`src/rtl/fft_out_serializer_if.sv`:
```
// fft_out_serializer_if: frame capture and bin streaming signals of the FFT
// output unloader. The slave modport is the serializer's view, the master
// modport is the view of the logic feeding frames in and taking bins out.
interface fft_out_serializer_if;
  logic               in_valid;
  logic               in_ready;
  logic signed [15:0] dr0, dr1, dr2, dr3, dr4, dr5, dr6, dr7;
  logic signed [15:0] di0, di1, di2, di3, di4, di5, di6, di7;
  logic               out_valid;
  logic               out_ready;
  logic signed [15:0] out_re;
  logic signed [15:0] out_im;
  logic [2:0]         out_idx;
  logic               out_last;
  logic               drop;

  modport slave (
    input  in_valid,
    input  dr0, dr1, dr2, dr3, dr4, dr5, dr6, dr7,
    input  di0, di1, di2, di3, di4, di5, di6, di7,
    input  out_ready,
    output in_ready,
    output out_valid, out_re, out_im, out_idx, out_last,
    output drop
  );

  modport master (
    output in_valid,
    output dr0, dr1, dr2, dr3, dr4, dr5, dr6, dr7,
    output di0, di1, di2, di3, di4, di5, di6, di7,
    output out_ready,
    input  in_ready,
    input  out_valid, out_re, out_im, out_idx, out_last,
    input  drop
  );
endinterface

```
`src/rtl/fft_out_serializer.sv`:
```
// fft_out_serializer: captures a whole 8-bin complex frame in one cycle into
// one of two ping-pong banks and streams the bins out in order 0..7 over a
// valid/ready interface while the other bank can accept the next frame.
// Optional build macro FFT_OUT_SCALE_EN: outputs are scaled by 1/8 with
// round-half-up on the output mux; the stored data stay unscaled.
module fft_out_serializer (
  input logic                 clk,
  input logic                 rst,
  fft_out_serializer_if.slave bus
);

  logic signed [15:0] bank_re [2][8];
  logic signed [15:0] bank_im [2][8];
  logic [1:0]         full;
  logic               wr_sel;
  logic               rd_sel;
  logic [2:0]         idx;
  logic               drop;

  logic signed [15:0] in_re [8];
  logic signed [15:0] in_im [8];
  logic [1:0]         full_next;
  logic               wr_sel_next;
  logic               rd_sel_next;
  logic [2:0]         idx_next;
  logic               in_ready;
  logic               out_valid;
  logic               capture;
  logic               xfer;
  logic signed [15:0] rd_re;
  logic signed [15:0] rd_im;

`ifdef FFT_OUT_SCALE_EN
  // (x + 4) >>> 3 in 17 bits: divide by 8 rounding half up; result fits in 14 bits
  function automatic logic signed [15:0] scale_out(input logic signed [15:0] x);
    logic signed [16:0] wide;
    logic signed [16:0] shifted;
    wide    = {x[15], x} + 17'sd4;
    shifted = wide >>> 3;
    return shifted[15:0];
  endfunction
`endif

  // in_ready depends only on registers, so capture never forms a loop with in_valid
  assign in_ready  = ~full[wr_sel];
  assign out_valid = full[rd_sel];
  assign capture   = bus.in_valid & in_ready;
  assign xfer      = out_valid & bus.out_ready;

  // Gather the sixteen frame inputs into bin-indexed arrays for the bank write
  always_comb begin
    in_re[0] = bus.dr0;  in_im[0] = bus.di0;
    in_re[1] = bus.dr1;  in_im[1] = bus.di1;
    in_re[2] = bus.dr2;  in_im[2] = bus.di2;
    in_re[3] = bus.dr3;  in_im[3] = bus.di3;
    in_re[4] = bus.dr4;  in_im[4] = bus.di4;
    in_re[5] = bus.dr5;  in_im[5] = bus.di5;
    in_re[6] = bus.dr6;  in_im[6] = bus.di6;
    in_re[7] = bus.dr7;  in_im[7] = bus.di7;
  end

  // Next-state for bank flags, pointers and bin index; capture and last transfer
  // always touch different banks, so both may act in the same cycle
  always_comb begin
    full_next   = full;
    wr_sel_next = wr_sel;
    rd_sel_next = rd_sel;
    idx_next    = idx;
    if (capture) begin
      full_next[wr_sel] = 1'b1;
      wr_sel_next       = ~wr_sel;
    end else begin
      wr_sel_next = wr_sel;
    end
    if (xfer) begin
      idx_next = idx + 3'd1;
      if (idx == 3'd7) begin
        full_next[rd_sel] = 1'b0;
        rd_sel_next       = ~rd_sel;
      end else begin
        rd_sel_next = rd_sel;
      end
    end else begin
      idx_next = idx;
    end
  end

  // Control registers and the registered drop pulse
  always_ff @(posedge clk or posedge rst) begin
    if (rst) begin
      full   <= 2'b00;
      wr_sel <= 1'b0;
      rd_sel <= 1'b0;
      idx    <= 3'd0;
      drop   <= 1'b0;
    end else begin
      full   <= full_next;
      wr_sel <= wr_sel_next;
      rd_sel <= rd_sel_next;
      idx    <= idx_next;
      drop   <= bus.in_valid & ~in_ready;
    end
  end

  // Bank storage: a whole frame lands in the write bank on capture
  always_ff @(posedge clk or posedge rst) begin
    if (rst) begin
      for (int b = 0; b < 2; b++) begin
        for (int k = 0; k < 8; k++) begin
          bank_re[b][k] <= 16'sd0;
          bank_im[b][k] <= 16'sd0;
        end
      end
    end else if (capture) begin
      for (int k = 0; k < 8; k++) begin
        bank_re[wr_sel][k] <= in_re[k];
        bank_im[wr_sel][k] <= in_im[k];
      end
    end
  end

  // Output mux: current bin of the read bank; driven purely from registers
  always_comb begin
    rd_re = bank_re[rd_sel][idx];
    rd_im = bank_im[rd_sel][idx];
`ifdef FFT_OUT_SCALE_EN
    bus.out_re = scale_out(rd_re);
    bus.out_im = scale_out(rd_im);
`else
    bus.out_re = rd_re;
    bus.out_im = rd_im;
`endif
  end

  assign bus.in_ready  = in_ready;
  assign bus.out_valid = out_valid;
  assign bus.out_idx   = idx;
  assign bus.out_last  = out_valid & (idx == 3'd7);
  assign bus.drop      = drop;

endmodule

```
`src/flat_wrapper.sv`:
```
// flat-port wrapper written by rule: the top's interface ports become plain ports
module fft_out_serializer_flat 
  (clk, rst, bus_in_valid, bus_dr0, bus_dr1, bus_dr2, bus_dr3, bus_dr4, bus_dr5, bus_dr6, bus_dr7, bus_di0, bus_di1, bus_di2, bus_di3, bus_di4, bus_di5, bus_di6, bus_di7, bus_out_ready, bus_in_ready, bus_out_valid, bus_out_re, bus_out_im, bus_out_idx, bus_out_last, bus_drop);
  fft_out_serializer_if bus_i ();
  input logic clk;
  input logic rst;
  input wire logic [$bits(bus_i.in_valid)-1:0] bus_in_valid;
  input wire logic [$bits(bus_i.dr0)-1:0] bus_dr0;
  input wire logic [$bits(bus_i.dr1)-1:0] bus_dr1;
  input wire logic [$bits(bus_i.dr2)-1:0] bus_dr2;
  input wire logic [$bits(bus_i.dr3)-1:0] bus_dr3;
  input wire logic [$bits(bus_i.dr4)-1:0] bus_dr4;
  input wire logic [$bits(bus_i.dr5)-1:0] bus_dr5;
  input wire logic [$bits(bus_i.dr6)-1:0] bus_dr6;
  input wire logic [$bits(bus_i.dr7)-1:0] bus_dr7;
  input wire logic [$bits(bus_i.di0)-1:0] bus_di0;
  input wire logic [$bits(bus_i.di1)-1:0] bus_di1;
  input wire logic [$bits(bus_i.di2)-1:0] bus_di2;
  input wire logic [$bits(bus_i.di3)-1:0] bus_di3;
  input wire logic [$bits(bus_i.di4)-1:0] bus_di4;
  input wire logic [$bits(bus_i.di5)-1:0] bus_di5;
  input wire logic [$bits(bus_i.di6)-1:0] bus_di6;
  input wire logic [$bits(bus_i.di7)-1:0] bus_di7;
  input wire logic [$bits(bus_i.out_ready)-1:0] bus_out_ready;
  output wire logic [$bits(bus_i.in_ready)-1:0] bus_in_ready;
  output wire logic [$bits(bus_i.out_valid)-1:0] bus_out_valid;
  output wire logic [$bits(bus_i.out_re)-1:0] bus_out_re;
  output wire logic [$bits(bus_i.out_im)-1:0] bus_out_im;
  output wire logic [$bits(bus_i.out_idx)-1:0] bus_out_idx;
  output wire logic [$bits(bus_i.out_last)-1:0] bus_out_last;
  output wire logic [$bits(bus_i.drop)-1:0] bus_drop;
  assign bus_i.in_valid = bus_in_valid;
  assign bus_i.dr0 = bus_dr0;
  assign bus_i.dr1 = bus_dr1;
  assign bus_i.dr2 = bus_dr2;
  assign bus_i.dr3 = bus_dr3;
  assign bus_i.dr4 = bus_dr4;
  assign bus_i.dr5 = bus_dr5;
  assign bus_i.dr6 = bus_dr6;
  assign bus_i.dr7 = bus_dr7;
  assign bus_i.di0 = bus_di0;
  assign bus_i.di1 = bus_di1;
  assign bus_i.di2 = bus_di2;
  assign bus_i.di3 = bus_di3;
  assign bus_i.di4 = bus_di4;
  assign bus_i.di5 = bus_di5;
  assign bus_i.di6 = bus_di6;
  assign bus_i.di7 = bus_di7;
  assign bus_i.out_ready = bus_out_ready;
  assign bus_in_ready = bus_i.in_ready;
  assign bus_out_valid = bus_i.out_valid;
  assign bus_out_re = bus_i.out_re;
  assign bus_out_im = bus_i.out_im;
  assign bus_out_idx = bus_i.out_idx;
  assign bus_out_last = bus_i.out_last;
  assign bus_drop = bus_i.drop;
  fft_out_serializer u_core (.clk(clk), .rst(rst), .bus(bus_i));
endmodule
```
`config.mk`:
```
export PLATFORM = ihp-sg13g2
export DESIGN_NAME = fft_out_serializer_flat
export DESIGN_NICKNAME = d
export VERILOG_FILES = /design/src/rtl/fft_out_serializer_if.sv /design/src/rtl/fft_out_serializer.sv /design/src/flat_wrapper.sv
export SDC_FILE = /design/constraint.sdc
export NUM_CORES = 1
export LEC_CHECK = 0
export ABC_AREA = 1
export BUFFER_PORTS_ARGS = -buffer_cell sg13g2_buf_2
export CORE_MARGIN = 20
export CORE_UTILIZATION = 50
export DETAILED_ROUTE_END_ITERATION = 8
export HOLD_SLACK_MARGIN = 0.08
export MAX_ROUTING_LAYER = Metal4
export PLACE_DENSITY_LB_ADDON = 0.12
export SLEW_MARGIN = 20
export SYNTH_ARGS = -nofsm -noshare
export SYNTH_HDL_FRONTEND = slang
export SYNTH_SLANG_ARGS = --single-unit
```
`constraint.sdc`:
```
create_clock -name clk -period 16.2 [get_ports clk]
set_clock_uncertainty 0.2 [all_clocks]
set_input_delay 3.24 -clock clk [delete_from_list [all_inputs] [get_ports clk]]
set_output_delay 3.24 -clock clk [all_outputs]
set_load 0.1 [all_outputs]
```
After elaboration in Yosys (flattened, before gate mapping)
Index checks and enable logic that the tools add are counted.
Word-level totals
  flip-flop bits (word level): 520
  bits in latches: 0
  RAM bits: 0
  bits in read-only memories: 0
  input bits: 260
  output and inout bits: 39
  logic and storage cells: 119
  memories: 0
Operators by class
  add/sub/neg operators: 1
  multiply operators: 0
  divide/modulo/power cells: 0
  magnitude comparators: 8
  equality and inequality tests: 1
  shift operators: 0
  multiplexer cells: 55
  bitwise logic cells: 13
  reduce and logical (&&, ||, !) cells: 4
Operator list (number)
  $bwmux W256: 16
  $demux W128 S1: 8
  $mux W128: 7
  $mux W112: 1
  $bmux W16 S3: 2
  $mux W96: 1
  $mux W16: 5
  $mux W80: 1
  $mux W64: 1
  $mux W48: 1
  $mux W32: 1
  $mux W1: 6
  $mux W2: 3
  $and A1 B1 Y1: 4
  $ge A2 B2 Y1 const B: 2
  $ge A4 B4 Y1 const B: 1
  $lt A1 B2 Y1 const B: 2
  $not A1 Y2: 2
  $not A3 Y4: 1
  $add A3 B1 Y3 const B: 1
  $eq A3 B3 Y1 const B: 1
  $logic_and A1 B1 Y1: 3
  $not A1 Y1: 3
  $and A2 B2 Y2: 1
  6 further kinds: 8

Depth between registers and ports, before layout
Gate-level depths: netlist (run 1).
  depth after elaboration: 13
  gate-level depth with buffers: 10
  mapped depth without buffers: 7

Least setup slack after synthesis (run 1)
No wires, ideal clock.
  path kind: reg2out
  start: reg u_core.idx[1] (netlist: u_core.bus.out_idx[1])
  end: out bus_out_im[10]
  arrival time: 1.758 ns
  slack: 11.002 ns
  cell stages (with the launch flop): 10
  path buffers: 3
  cell sequence: dfrbpq_1 > buf_4 > inv_1 > nor2_1 > buf_4 > buf_2 > nand3_1 > nand3_1 > nor2_1 > nor2_1
On the way
  cells in the longest elaborated chain, start to end: 4
RTL lines
  start, declared: line fft_out_serializer.sv:17  | logic [2:0] idx;
  start signal, assigned: line fft_out_serializer.sv:100  | idx <= idx_next;
  $not A3 Y4 (implied by the code): line fft_out_serializer.sv:125  | rd_im = bank_im[rd_sel][idx];
  $bmux W16 S3: line fft_out_serializer.sv:125
  $mux W16 (implied by the code) (2 in series): line fft_out_serializer.sv:125
  end, declared: line flat_wrapper.sv:28  | output wire logic [$bits(bus_i.out_im)-1:0] bus_out_im;
Every way passes these cells. The select of a mux whose other input is x is not followed.

Worst setup path after layout (run 1)
  start: reg u_core.rd_sel
  end: out bus_out_im[4]
On the way
  cells in the longest elaborated chain, start to end: 7
RTL lines
  start, declared: line fft_out_serializer.sv:16  | logic rd_sel;
  start signal, assigned: line fft_out_serializer.sv:99  | rd_sel <= rd_sel_next;
  $not A1 Y2 (implied by the code): line fft_out_serializer.sv:125
  $mux W128 (implied by the code) (3 in series): line fft_out_serializer.sv:125
  $bmux W16 S3: line fft_out_serializer.sv:125
  $mux W16 (implied by the code) (2 in series): line fft_out_serializer.sv:125
Every way passes these cells. The select of a mux whose other input is x is not followed.

==> results of run 1 <==
## cell type report
cell class | count | area (sq um)
Multi-Input combinational cell | 2130 | 17400
Sequential cell | 520 | 25500
Fill cell | 5247 | 39000
Inverter | 501 | 2730
Clock buffer | 97 | 4400
Timing Repair Buffer | 685 | 5510
## cell families after synthesis
kind of cell | share of synthesized area (%)
AND/OR/NAND/NOR | 25.2
flip-flops | 53.3
XOR/XNOR | 0.0608
AO/OA/AOI/OAI | 11.0
buffers and inverters | 10.4
## report_power, final
group | internal (mW) | total (mW) | switching, mW
sequential | 2.53 | 2.72 | 0.188
clock | 0.868 | 1.28 | 0.411
combinational | 0.604 | 1.92 | 1.32
## how the worst min path moves through the flow
stage,cells past startpoint,from,end,slack [ps]
floorplan,2,u_core.bank_im[0],u_core.bank_im[0],70
global placement,2,u_core.bank_im[74],u_core.bank_im[74],80
detailed placement,2,u_core.bank_re[212],u_core.bank_re[212],80
CTS,2,u_core.bank_re[212],u_core.bank_re[212],90
global route,2,u_core.bank_im[210],u_core.bank_im[210],90
finish,2,u_core.bank_re[98],u_core.bank_re[98],80
## worst max-delay path: cells and delay by family (launching register included)
kind	cells	cell delay, ps
flops	1	220
simple gates	4	400
buf+inv	7	1360
compound gates	1	130
## registers in the layout, indices dropped and copies added, names as in the netlist
register,count
u_core.bank_im,256
u_core.full,2
u_core.bank_re,256
u_core.wr_sel,1
u_core.rd_sel,1
u_core.bus.drop,1
u_core.bus.out_idx,3
## per-layer routing
layer / vias to the layer above / GRT usage [%] / routed length (um)
Metal5: - / - / 0
Metal4: 0 / 0.218 / 3840
Metal3: 496 / 18.8 / 49400
Metal2: 10900 / 28.5 / 57000
Metal1: 11900 / - / -
## placed cells by master (no fill, tap or decap), types with 2 or more instances in the layout
| cell type | Yosys | layout |
|---|---|---|
| sg13g2_a21oi_1 | 64 | 64 |
| sg13g2_a22oi_1 | 2 | 2 |
| sg13g2_buf_1 | 34 | 387 |
| sg13g2_buf_16 | 1 | 97 |
| sg13g2_buf_2 | 142 | 298 |
| sg13g2_dfrbpq_1 | 520 | 520 |
| sg13g2_inv_1 | 501 | 501 |
| sg13g2_nand2_1 | 851 | 851 |
| sg13g2_nand2_2 | 2 | 2 |
| sg13g2_nand2b_1 | 184 | 184 |
| sg13g2_nand3_1 | 231 | 231 |
| sg13g2_nor2_1 | 244 | 244 |
| sg13g2_nor2b_1 | 33 | 33 |
| sg13g2_o21ai_1 | 514 | 514 |
| sg13g2_xnor2_1 | 2 | 2 |
==> flow_results.org, run 1 <==
** Outcome
- Status :: complete, but fails checks
- The final reports fail on fanout limit.

** Critical path
- By startpoint and endpoint, the worst setup path is classified as flop to output port.
- Crit end category :: output port
- The worst setup path is launched from a flop.
- Slowest cell on the critical path :: sg13g2_dfrbpq_1
- At the worst endpoint, the arrival time is 2450 ps.
- Max stage delay on crit path :: approximately 220 ps
- Worst setup endpoint :: bus_out_im[4]
- In this run the worst setup path begins at u_core.rd_sel.
- Number of cell instances on the worst register-to-register path :: 15
- Max FO, Critical Path :: 8
- Reg2reg end :: u_core.bank_im[88]
- For the worst setup path, the data required time is 12760 ps.
- Across all register-to-register paths, the minimum setup slack is 13630 ps.
- By instance count, the cell type seen most on the critical path is sg13g2_buf_1.
- Series of cell instances along the critical path :: buf_1 > buf_1 > buf_1 > buf_1 > buf_1 > buf_1 > nand2_1 > nand3_1 > a21oi_1 > nor2_1 > nor2_1 > buf_2
- Reg-to-Reg Start :: u_core.wr_sel

** Clock tree
- The later pin in the worst-skew pair is clocked with a latency of 330 ps.
- CTS built an H-tree with a depth of 4.
- Worst-case clock buffer depth :: 3
- Post-CTS Setup Inserts :: 0
- TritonCTS created 82 clock buffers.
- In this run, post-CTS hold repair placed 0 buffers.
- The clock net in this run drives a total of 520 sinks.
- TritonCTS built the clock tree.
- The number of gates resized after CTS was 0.
- Clk root buf :: sg13g2_buf_16
- Clock-pin slew was measured on the worst setup and hold paths at 20 ps.

** STA
- Unrepaired setup endpoints after global routing :: no
- Final setup violation count :: 0
- Setup TNS after final layout :: 0 ps
- Slew Limit Fails :: 0
- The number of hold violations in the final report is 0.
- Setup slack closes at 10310 ps.
- Hold slack final :: 84.8 ps
- The worst pin sits at a relative slew slack of a little over four fifths.
- Min Clock Period, post-route :: 5890 ps
- Actual transition at the worst max-transition pin :: 419 ps
- Timing would allow up to 170 MHz.
- Number of max-fanout violations in the final report :: 1
- Share of the cycle needed by the critical path after routing :: a little over a third

** Die
- Standard-cell rows :: 81
- Height of the die :: 349 um
- Overall die area :: 0.122 sq mm
- The die is 349 um wide.
- I/O Pins :: 299
- After floorplanning, the core was sized to cover 0.0945 sq mm.
- Initial standard-cell utilization of the core :: 50.6%
- During tapcell insertion the tool placed 0 well taps.

** Synth
- The number of different library cells used by synthesis comes to 20.
- The most used flip-flop cell after synthesis is sg13g2_dfrbpq_1.
- Share of the yosys chip area belonging to registers :: about 53%
- Top cell type's share of synthesized area :: 53.3%
- By instance count, the leading cell after synthesis is sg13g2_nand2_1.
- Synthesis-stage register bit count :: 520
- By count the netlist is led by sg13g2_nand2_1, sg13g2_dfrbpq_1, sg13g2_o21ai_1, sg13g2_inv_1, sg13g2_nor2_1.
- The cell area that synthesis handed to floorplanning was 0.0478 sq mm.
- Most area-hungry cell type in the Yosys netlist :: sg13g2_dfrbpq_1
- For this run, the number of Yosys warnings is 1.
- Counting every net in the synthesized netlist gives about 3.6k.
- Top cells by area in the synthesized netlist :: sg13g2_dfrbpq_1, sg13g2_nand2_1, sg13g2_o21ai_1
- In the synthesized netlist, the number of instances is 3369.
- Each instance of the synthesized netlist takes up on average 14.2 sq um.

** Final layout
- Antenna diode count :: 0
- The net count of the finished layout is 4180.
- Of the cells placed in the final design, the portion with a size suffix greater than 1 is 10.1%.
- After routing the design area is 0.0555 sq mm.
- Final cell count without fillers :: ~3.9k
- For this run, the share of the core covered by cells in the final layout is 58.7%.
- Synth-to-Final Area Change :: 16.1%

** Detailed routing
- In this run, the number of DRC markers left after iteration 0 of detailed routing was 1081.
- For this block, the routed nets add up to 110000 um of wire.
- Using the TritonRoute via totals, the vias-per-cell ratio works out to 5.92.
- Summing over every cut layer, the via total after detailed routing is between 20k and 25k.
- For this run, design rule violations remaining after detail routing come to 0.
- Wire per inst :: between 20 and 30 um
- The first detailed-routing pass ran for 5 iterations.
- Remaining number of nets flagged by the antenna check after routing :: 0

** GRT
- The first global-routing pass estimated 168000 um of wire.
- Grt ovf :: 0
- Number of antenna violations at the first check in global routing :: 0
- Via count of the first global-routing pass :: 24.0k
- Largest net degree at the start of global routing :: 17
- Across every metal layer, demand over resource in global routing totals 16.1%.

** Placement
- Routability-driven placement finished with a final weighted congestion of 0.662.
- Cell area reported after detailed placement :: around 0.051 sq mm
- Input and output buffers added on the ports amount to 298.
- Including well taps, the total number of placed cells is 3836.
- Once detailed placement completed, the half-perimeter wirelength came to 88400 um.
- Setup slack after placement :: 10600 ps

** Run
- The tool flagged a number of max-cap violations equal to 0.

** Pwr
- Across the VDD grid, the largest voltage drop is slightly above 3 mV.
- Leakage power total :: 2750 nW
- In this run the power density over the cells is 107 mW/mm^2.
- Power comes to 5.92 mW.

** Hold path
- The min-delay analysis places its worst path in the category flop to flop.
No activity file was read; power rests on OpenSTA's default activity.
==> inputs of run 2 (changes only) <==
==> constraint.sdc (replaced) <==
create_clock -name clk -period 5.79 [get_ports clk]
set_clock_uncertainty 0.2 [all_clocks]
set_input_delay 1.158 -clock clk [delete_from_list [all_inputs] [get_ports clk]]
set_output_delay 1.158 -clock clk [all_outputs]
set_load 0.1 [all_outputs]
==> run 2 against run 1 <==
The run still ends with fanout limit unresolved; wire length grew 2.4%; non-clock buffer count increased by 9; final cell count rose by 0.23%; critical path depth grew 1; flip-flop and latch count stayed put; clock-buffer cell count unchanged; sequential share of layout area down 0.063 points; register-to-register slack worse by 10000 ps; hold slack better by 1.4 ps; via count rose by 0.68%; critical path type unchanged; critical endpoint is now bus_out_re[6].
==> flow_results.org, run 2 (synthesis results as in run 1) <==
** Detailed routing
- Wire per inst :: 28.6 um (was 28.0 um)
- Remaining number of nets flagged by the antenna check after routing :: 0 (unchanged)
- Metal3 layer wire length in the routed design :: 49900 um (was 49400 um)
- The wire length on Metal4 was 2760 um (was 3840 um).
- The routed length on Metal2 came to 60100 um (was 57000 um).
- Post-detailed-route via-to-cell ratio :: 5.95 (was 5.92)
- The count of unresolved DRC violations after routing was 0 (unchanged).
- Iteration-0 DRC count of the detailed router :: 1134 (was 1081)
- Drt first pass iters :: 5 (unchanged)
- Routed WL :: 113000 um (was 110000 um)
- Total vias in the final route :: 23.4k (was 23.3k)

** STA
- Actual transition at the worst max-transition pin :: 326 ps (was 419 ps)
- Min Clock Period, post-route :: 3800 ps
- Setup TNS after final layout :: 0 ps (unchanged)
- Maximum clock frequency :: 263 MHz
- Slew Limit Fails :: 0 (unchanged)
- Final setup violation count :: 0 (unchanged)
- The post-route worst hold slack is 86.2 ps (was 84.8 ps).
- Dividing the final minimum period by the clock period gives 65.7%.
- The remaining max-slew budget at the tightest pin was 87.0% (was 83.3%).
- Number of max-fanout violations in the final report :: 1 (unchanged)
- Unrepaired setup endpoints after global routing :: no (unchanged)
- Hold Vio Cnt, Final :: 0 (unchanged)

** Final layout
- Most used cells in the layout excluding fill and tap cells: sg13g2_nand2_1, sg13g2_dfrbpq_1, sg13g2_o21ai_1, sg13g2_inv_1, sg13g2_buf_1 (unchanged).
- The layout net count came to 4189 (was 4180).
- The non-filler instance count after layout was 3942 (was 3933).
- Fraction of final layout cells sized beyond drive strength 1 :: 10.2% (was 10.1%)
- The post-route cell area is 0.0555 sq mm (about the same).
- Synth-to-Final Area Change :: 16.3% (was 16.1%)
- Most frequent standard cell in the layout excluding fill and tap cells :: sg13g2_nand2_1 (unchanged)
- The final-layout fill cell count came to 5236 (was 5247).
- Antenna diode count :: 0 (unchanged)

** Clock tree
- The number of buffers inserted for hold repair after clock tree synthesis is 0 (unchanged).
- CTS tree :: built (unchanged)
- The total of cells resized after clock tree synthesis is 0 (unchanged).
- The post-CTS clock slew at the launch and capture registers of the worst setup and hold paths came to 20 ps (about the same).
- The insertion delay to the later sink of the worst-skew pair is 340 ps (was 330 ps).
- Number of CTS-inserted buffers :: 82 (unchanged)
- The number of buffers added for setup after CTS was 0 (unchanged).
- The number of sinks on the clock net came to 520 (unchanged).
- Clk root buf :: sg13g2_buf_16 (unchanged)
- Worst-case clock buffer depth :: 3 (unchanged)
- Count of H-tree levels built during CTS :: 4 (unchanged)

** Run
- Max Cap Viol :: 0 (unchanged)

** Die
- Initial standard-cell utilization of the core :: 50.6% (unchanged)
- The floorplan core area came to 0.0945 sq mm (unchanged).
- Standard-cell rows :: 81 (unchanged)
- The vertical die dimension was 349 um (unchanged).
- The area enclosed by the die boundary was 0.122 sq mm (unchanged).
- The number of well taps came to 0 (unchanged).
- The boundary pin count was 299 (unchanged).
- Die X-Extent :: 349 um (unchanged)

** Pwr
- The worst IR drop on VDD came to 15.6 mV (was 3.06 mV).
- The internal power contribution is 11.2 mW (was 4.00 mW).
- Clock share of power :: 21.6% (about the same)
- The power per cell area is 299 mW/mm^2 (was 107 mW/mm^2).
- Share of total power in sequential cells :: 45.8% (was 45.9%)
- The total power is 16.6 mW (was 5.92 mW).
- The total net switching power is 5.42 mW (was 1.91 mW).
- Relative contribution of combinational cells to total power :: 32.6% (was 32.4%)
- Switching share of total power :: 32.6% (was 32.3%)
- The leakage component of the power was 2750 nW (about the same).

** Critical path
- The launch point of the worst reg-to-reg path is u_core.wr_sel (unchanged).
- Series of cell instances along the critical path: buf_1 > buf_1 > buf_1 > buf_1 > buf_1 > buf_1 > nor2_1 > nor2b_1 > nand2_1 > a21oi_1 > nor2_1 > nor2_1 > buf_2 (was buf_1 > buf_1 > buf_1 > buf_1 > buf_1 > buf_1 > nand2_1 > nand3_1 > a21oi_1 > nor2_1 > nor2_1 > buf_2).
- Max stage delay on crit path :: 270 ps (was 220 ps)
- The classification of the worst setup path is flop to output port (unchanged).
- Max FO, Critical Path :: 8 (unchanged)
- The data required time at the worst endpoint is 4430 ps (was 12760 ps).
- Crit. Startpoint :: u_core.rd_sel (unchanged)
- The launching element type of the critical path is a flop (unchanged).
- Slowest cell on the critical path :: sg13g2_buf_2 (was sg13g2_dfrbpq_1)
- Critical path data arrival time :: 2450 ps (about the same)
- Crit end category :: output port (unchanged)
- Critical path's most frequent cell :: sg13g2_buf_1 (unchanged)

** Hold path
- Startpoint of the tightest hold check path :: u_core.bank_re[79] (was u_core.bank_re[98])
- The worst hold path class was flop to flop (unchanged).

** GRT
- The overall global routing resource usage was 16.4% (was 16.1%).
- The global-route wire length before repair came to 170000 um (was 168000 um).
- The remaining global-route overflow was 0 (unchanged).
- Number of antenna violations at the first check in global routing :: 0 (unchanged)
- The via count of the first global-routing pass came to 24.1k (was 24.0k).
- Largest net degree at the start of global routing :: 17 (unchanged)
- The Metal4 usage in global routing came to 0.0485% (was 0.218%).
- The most used routing layer is Metal2 (unchanged).
- Global routing usage on Metal2 :: 29.6% (was 28.5%)
- The Metal3 global-route usage came to 18.9% (was 18.8%).

** Placement
- The routability congestion estimate is 0.662 (about the same).
- HPWL after detailed placement :: 89900 um (was 88400 um)
- Number of cells in the design after placement :: 3845 (was 3836)
- Port bufs :: 298 (unchanged)
- Cell area reported after detailed placement :: 0.0511 sq mm (about the same)

** Outcome
- Violations in the final reports :: fanout limit (unchanged)
- Status :: complete, but fails checks (unchanged)
## run 2: cell count changes in the layout (fill, tap and decap cells not counted), sizes merged
cell	before	now
buf	782	791
## run 2: critical path, delay by kind of cell (launching register included)
kind            cells  cell delay, ps
simple gates        5             440
buf+inv             7            1410
compound gates      1              90
flops               1             180
## run 2: through the flow
| stage | utilization, % | setup slack, ps |
|---|---|---|
| after floorplan | - | 1990 |
| after global placement | 54.1 | 2450 |
| after detailed placement | 54.1 | 2340 |
| after CTS | 58.8 | 1940 |
| after global routing | 58.8 | 1760 |
| final | 58.8 | 1990 |
## run 2: power by group through the flow
stage	combinational, mW	clock [mW]	sequential (mW)
global route	5.99	3.73	7.72
finish	5.42	3.59	7.62
CTS	5.42	3.60	7.62
global placement	5.31	0	7.61
floorplan	3.98	0	7.53
detailed placement	5.38	0	7.64
## run 2: area by class of cell
type,count,area (sq um),area share (%)
clock buffer,97,4400,7.92
inverter,501,2730,4.92
multi-input combinational,2130,17400,31.2
sequential,520,25500,45.9
timing repair buffer,694,5580,10.1
## run 2: final timing paths
path	to	slack (ps)	cells past startpoint
worst max register to register	u_core.bank_im[34]	3540	12
worst min-delay path	u_core.bank_re[79]	90	2
min in group asynchronous	u_core.bank_re[83]	860	2
worst min register to register	u_core.bank_re[79]	90	2
max in group asynchronous	u_core.bank_im[175]	3050	8
worst max-delay path	bus_out_re[6]	1990	13
## run 2: metal layers
layer | up-vias | share of wire (%)
Metal5 | - | 0
Metal4 | 0 | 2.4
Metal3 | 496 | 44
Metal2 | 11000 | 53
Metal1 | 12000 | -
==> inputs of run 3 (changes only) <==
==> constraint.sdc (replaced) <==
create_clock -name clk -period 3.6 [get_ports clk]
set_clock_uncertainty 0.2 [all_clocks]
set_input_delay 0.72 -clock clk [delete_from_list [all_inputs] [get_ports clk]]
set_output_delay 0.72 -clock clk [all_outputs]
set_load 0.1 [all_outputs]
==> run 3 against run 2 <==
The run still ends with fanout limit unresolved; register-to-register slack worse by 1900 ps; flip-flop and latch count unchanged; combinational power up 73%; clock power up 60%; clock-buffer cell count unchanged; wire length up 0.19%; final cell count up 0.25%; sequential power up 61%.
==> flow_results.org, run 3 (synthesis results as in run 1) <==
** Hold path
- WHS Endpoint :: u_core.bank_im[112] (was u_core.bank_re[79])
- Number of cells on the worst hold path :: 2 (unchanged)
- Startpoint of the tightest hold check path :: u_core.bank_im[112] (was u_core.bank_re[79])
- The worst hold path class was flop to flop (unchanged).

** Clock tree
- Number of hold-repair buffers added at the cts stage :: 0 (unchanged)
- CTS tree :: built (unchanged)
- Worst-case clock buffer depth :: 3 (unchanged)
- The number of sinks on the clock net came to 520 (unchanged).
- The clock root buffer is sg13g2_buf_16 (unchanged).
- Post-CTS resize count :: 0 (unchanged)
- The number of buffers added for setup after CTS came to 0 (unchanged).
- Clock-pin transition on the worst setup and hold timing paths :: 20 ps (about the same)
- Count of H-tree levels built during CTS :: 4 (unchanged)
- The insertion delay to the later sink of the worst-skew pair is 330 ps (was 340 ps).
- The TritonCTS buffer count is 82 (unchanged).

** STA
- The setup-violating endpoint count in the final report came to 0 (unchanged).
- Normalized max-slew margin :: 84.5% (was 87.0%)
- Min Clock Period, post-route :: 3160 ps
- Number of max-fanout violations in the final report :: 1 (unchanged)
- The worst-margin pin slew came to 390 ps (was 326 ps).
- After layout, the worst path uses 87.7% of the clock period.
- Hold Vio Cnt, Final :: 0 (unchanged)
- Setup TNS after final layout :: 0 ps (unchanged)
- Slew Limit Fails :: 0 (unchanged)
- Maximum clock frequency :: about 320 MHz
- Unrepaired setup endpoints after global routing :: no (unchanged)

** Die
- Die X-Extent :: 349 um (unchanged)
- The number of core rows is 81 (unchanged).
- Initial standard-cell utilization of the core :: 50.6% (unchanged)
- Number of tap cells inserted :: 0 (unchanged)
- The area enclosed by the die boundary came to 0.122 sq mm (unchanged).
- The vertical die dimension was 349 um (unchanged).
- Core footprint :: 0.0945 sq mm (unchanged)
- I/O Pins :: 299 (unchanged)

** Final layout
- Synth-to-Final Area Change :: 17.6% (was 16.3%)
- Util after Layout :: 59.5% (was 58.8%)
- Most used cells in the layout excluding fill and tap cells :: sg13g2_nand2_1, sg13g2_dfrbpq_1, sg13g2_o21ai_1, sg13g2_inv_1, sg13g2_buf_1 (unchanged)
- The leading cell type in the layout, fill and taps excluded is sg13g2_nand2_1 (unchanged).
- The layout net count is 4199 (was 4189).
- The final-layout fill cell count is 5212 (was 5236).
- Antenna diode count :: 0 (unchanged)
- Fraction of final layout cells sized beyond drive strength 1 :: 10.6% (was 10.2%)

** Pwr
- Switching share of total power :: 32.0% (was 32.6%)
- The power per cell area is 488 mW/mm^2 (was 299 mW/mm^2).
- The leakage component of the power was 2720 nW (was 2750 nW).
- The share of total power in sequential cells was 44.8% (was 45.8%).
- Switching power total :: 8.77 mW (was 5.42 mW)
- The power share of the clock group is 21.0% (was 21.6%).
- Pwr Total :: 27.4 mW (was 16.6 mW)
- Total internal power :: 18.7 mW (was 11.2 mW)
- Relative contribution of combinational cells to total power :: 34.2% (was 32.6%)
- VDD IR-drop max :: 12.9 mV (was 15.6 mV)

** Detailed routing
- Post-detailed-route via-to-cell ratio :: 5.94 (was 5.95)
- Remaining number of nets flagged by the antenna check after routing :: 0 (unchanged)
- Iteration-0 DRC count of the detailed router :: 1179 (was 1134)
- Total vias in the final route :: 23.5k (was 23.4k)
- Drt first pass iters :: 5 (unchanged)
- Wire per inst :: 28.6 um (about the same)
- The final wirelength came to 113000 um (about the same).
- The count of unresolved DRC violations after routing was 0 (unchanged).

** Critical path
- The peak fanout along the critical path was 8 (unchanged).
- Type of origin of the critical path :: flop (unchanged)
- Series of cell instances along the critical path: inv_1 > buf_2 > buf_2 > buf_1 > buf_1 > nand2b_1 > nand3_1 > nand3_1 > nor2_1 > nor2_1 > buf_16 (was buf_1 > buf_1 > buf_1 > buf_1 > buf_1 > buf_1 > nor2_1 > nor2b_1 > nand2_1 > a21oi_1 > nor2_1 > nor2_1 > buf_2).
- Reg-to-Reg Start :: u_core.wr_sel (unchanged)
- Category of the critical setup timing path :: flop to output port (unchanged)
- Slowest cell on the critical path :: sg13g2_buf_1 (was sg13g2_buf_2)
- The capturing element type of the critical path is an output port (unchanged).
- The data required time at the worst endpoint was 2680 ps (was 4430 ps).
- Reg2reg end :: u_core.bank_re[104] (was u_core.bank_im[34])
- Max stage delay on crit path :: 240 ps (was 270 ps)
- The arrival time at the worst endpoint came to 2240 ps (was 2450 ps).
- Worst setup slack for register-to-register paths :: 1630 ps (was 3540 ps)
- Number of cell instances on the worst register-to-register path :: 9 (was 12)

** GRT
- The global-route wire length before repair came to 171000 um (was 170000 um).
- Grt ovf :: 0 (unchanged)
- The maximum number of pins on one net before global-route repair came to 17 (unchanged).
- The via count of the first global-routing pass came to 24.3k (was 24.1k).
- Overall Global Routing Usage :: 16.5% (was 16.4%)
- The initial antenna violation count was 0 (unchanged).

** Outcome
- Violations in the final reports: fanout limit (unchanged).
- Status: complete, but fails checks (unchanged).

** Placement
- Port bufs :: 298 (unchanged)
- The routability congestion estimate is 0.664 (was 0.662).
- HPWL after detailed placement :: 91000 um (was 89900 um)

** Run
- The number of violations of the max-capacitance limit was 0 (unchanged).
-- run 3: cell types whose count changed in the layout (fill, tap and decap cells not counted), sizes merged --
cell | before | now
buf | 791 | 801
-- run 3: worst max-delay path by stage --
stage,from,to,slack [ps],cells past startpoint
2_1_floorplan,rst,u_core.bank_im[0],240,1
3_3_place_gp,u_core.rd_sel,bus_out_re[7],700,11
3_5_place_dp,u_core.rd_sel,bus_out_re[7],730,11
4_1_cts,u_core.rd_sel,bus_out_re[7],330,11
5_1_grt,u_core.rd_sel,bus_out_re[7],190,11
6_report,u_core.rd_sel,bus_out_re[7],440,11
-- run 3: cell type report --
type                            count  area [sq um]  share of cell area, %
Clock buffer                       97          4400                   7.83
Inverter                          501          2730                   4.86
Multi-Input combinational cell   2130         17400                   30.9
Sequential cell                   520         25500                   45.3
Timing Repair Buffer              704          6240                   11.1
-- run 3: power by group through the flow --
stage | Clock [mW] | Combinational [mW] | Sequential, mW
after detailed placement | 0 | 9.36 | 12.3
after global placement | 0 | 9.22 | 12.3
final | 5.75 | 9.39 | 12.3
after global routing | 6.00 | 10.3 | 12.5
after CTS | 5.78 | 9.41 | 12.3
after floorplan | 0 | 6.41 | 12.1
-- run 3: per-stage QoR --
step / instance area (sq um) / cells / hold slack (ps) / setup slack (ps)
2_1_floorplan: 47800 / 3369 / 65.7 / 242
3_3_place_gp: 51800 / 3855 / 74.7 / 703
3_5_place_dp: 51800 / 3855 / 80.1 / 730
4_1_cts: 56200 / 3952 / 87.9 / 335
5_1_grt: 56200 / 3952 / 98.5 / 187
6_report: 56200 / 3952 / 84.5 / 443
-- run 3: per-layer routing --
metal   GRT usage [%]  wire length, um  vias to the layer above
Metal4          0.506             3980                        0
Metal1              -                -                    12000
Metal3           19.3            50500                      486
Metal2           28.9            58500                    11000
Metal5              -                0                        -
-- run 3: worst max-delay path, delay by kind of cell, from the launching register on --
| kind | cells | cell delay (ps) |
|---|---|---|
| buffers and inverters | 6 | 1160 |
| and+or+nand+nor | 5 | 530 |
| DFF | 1 | 210 |
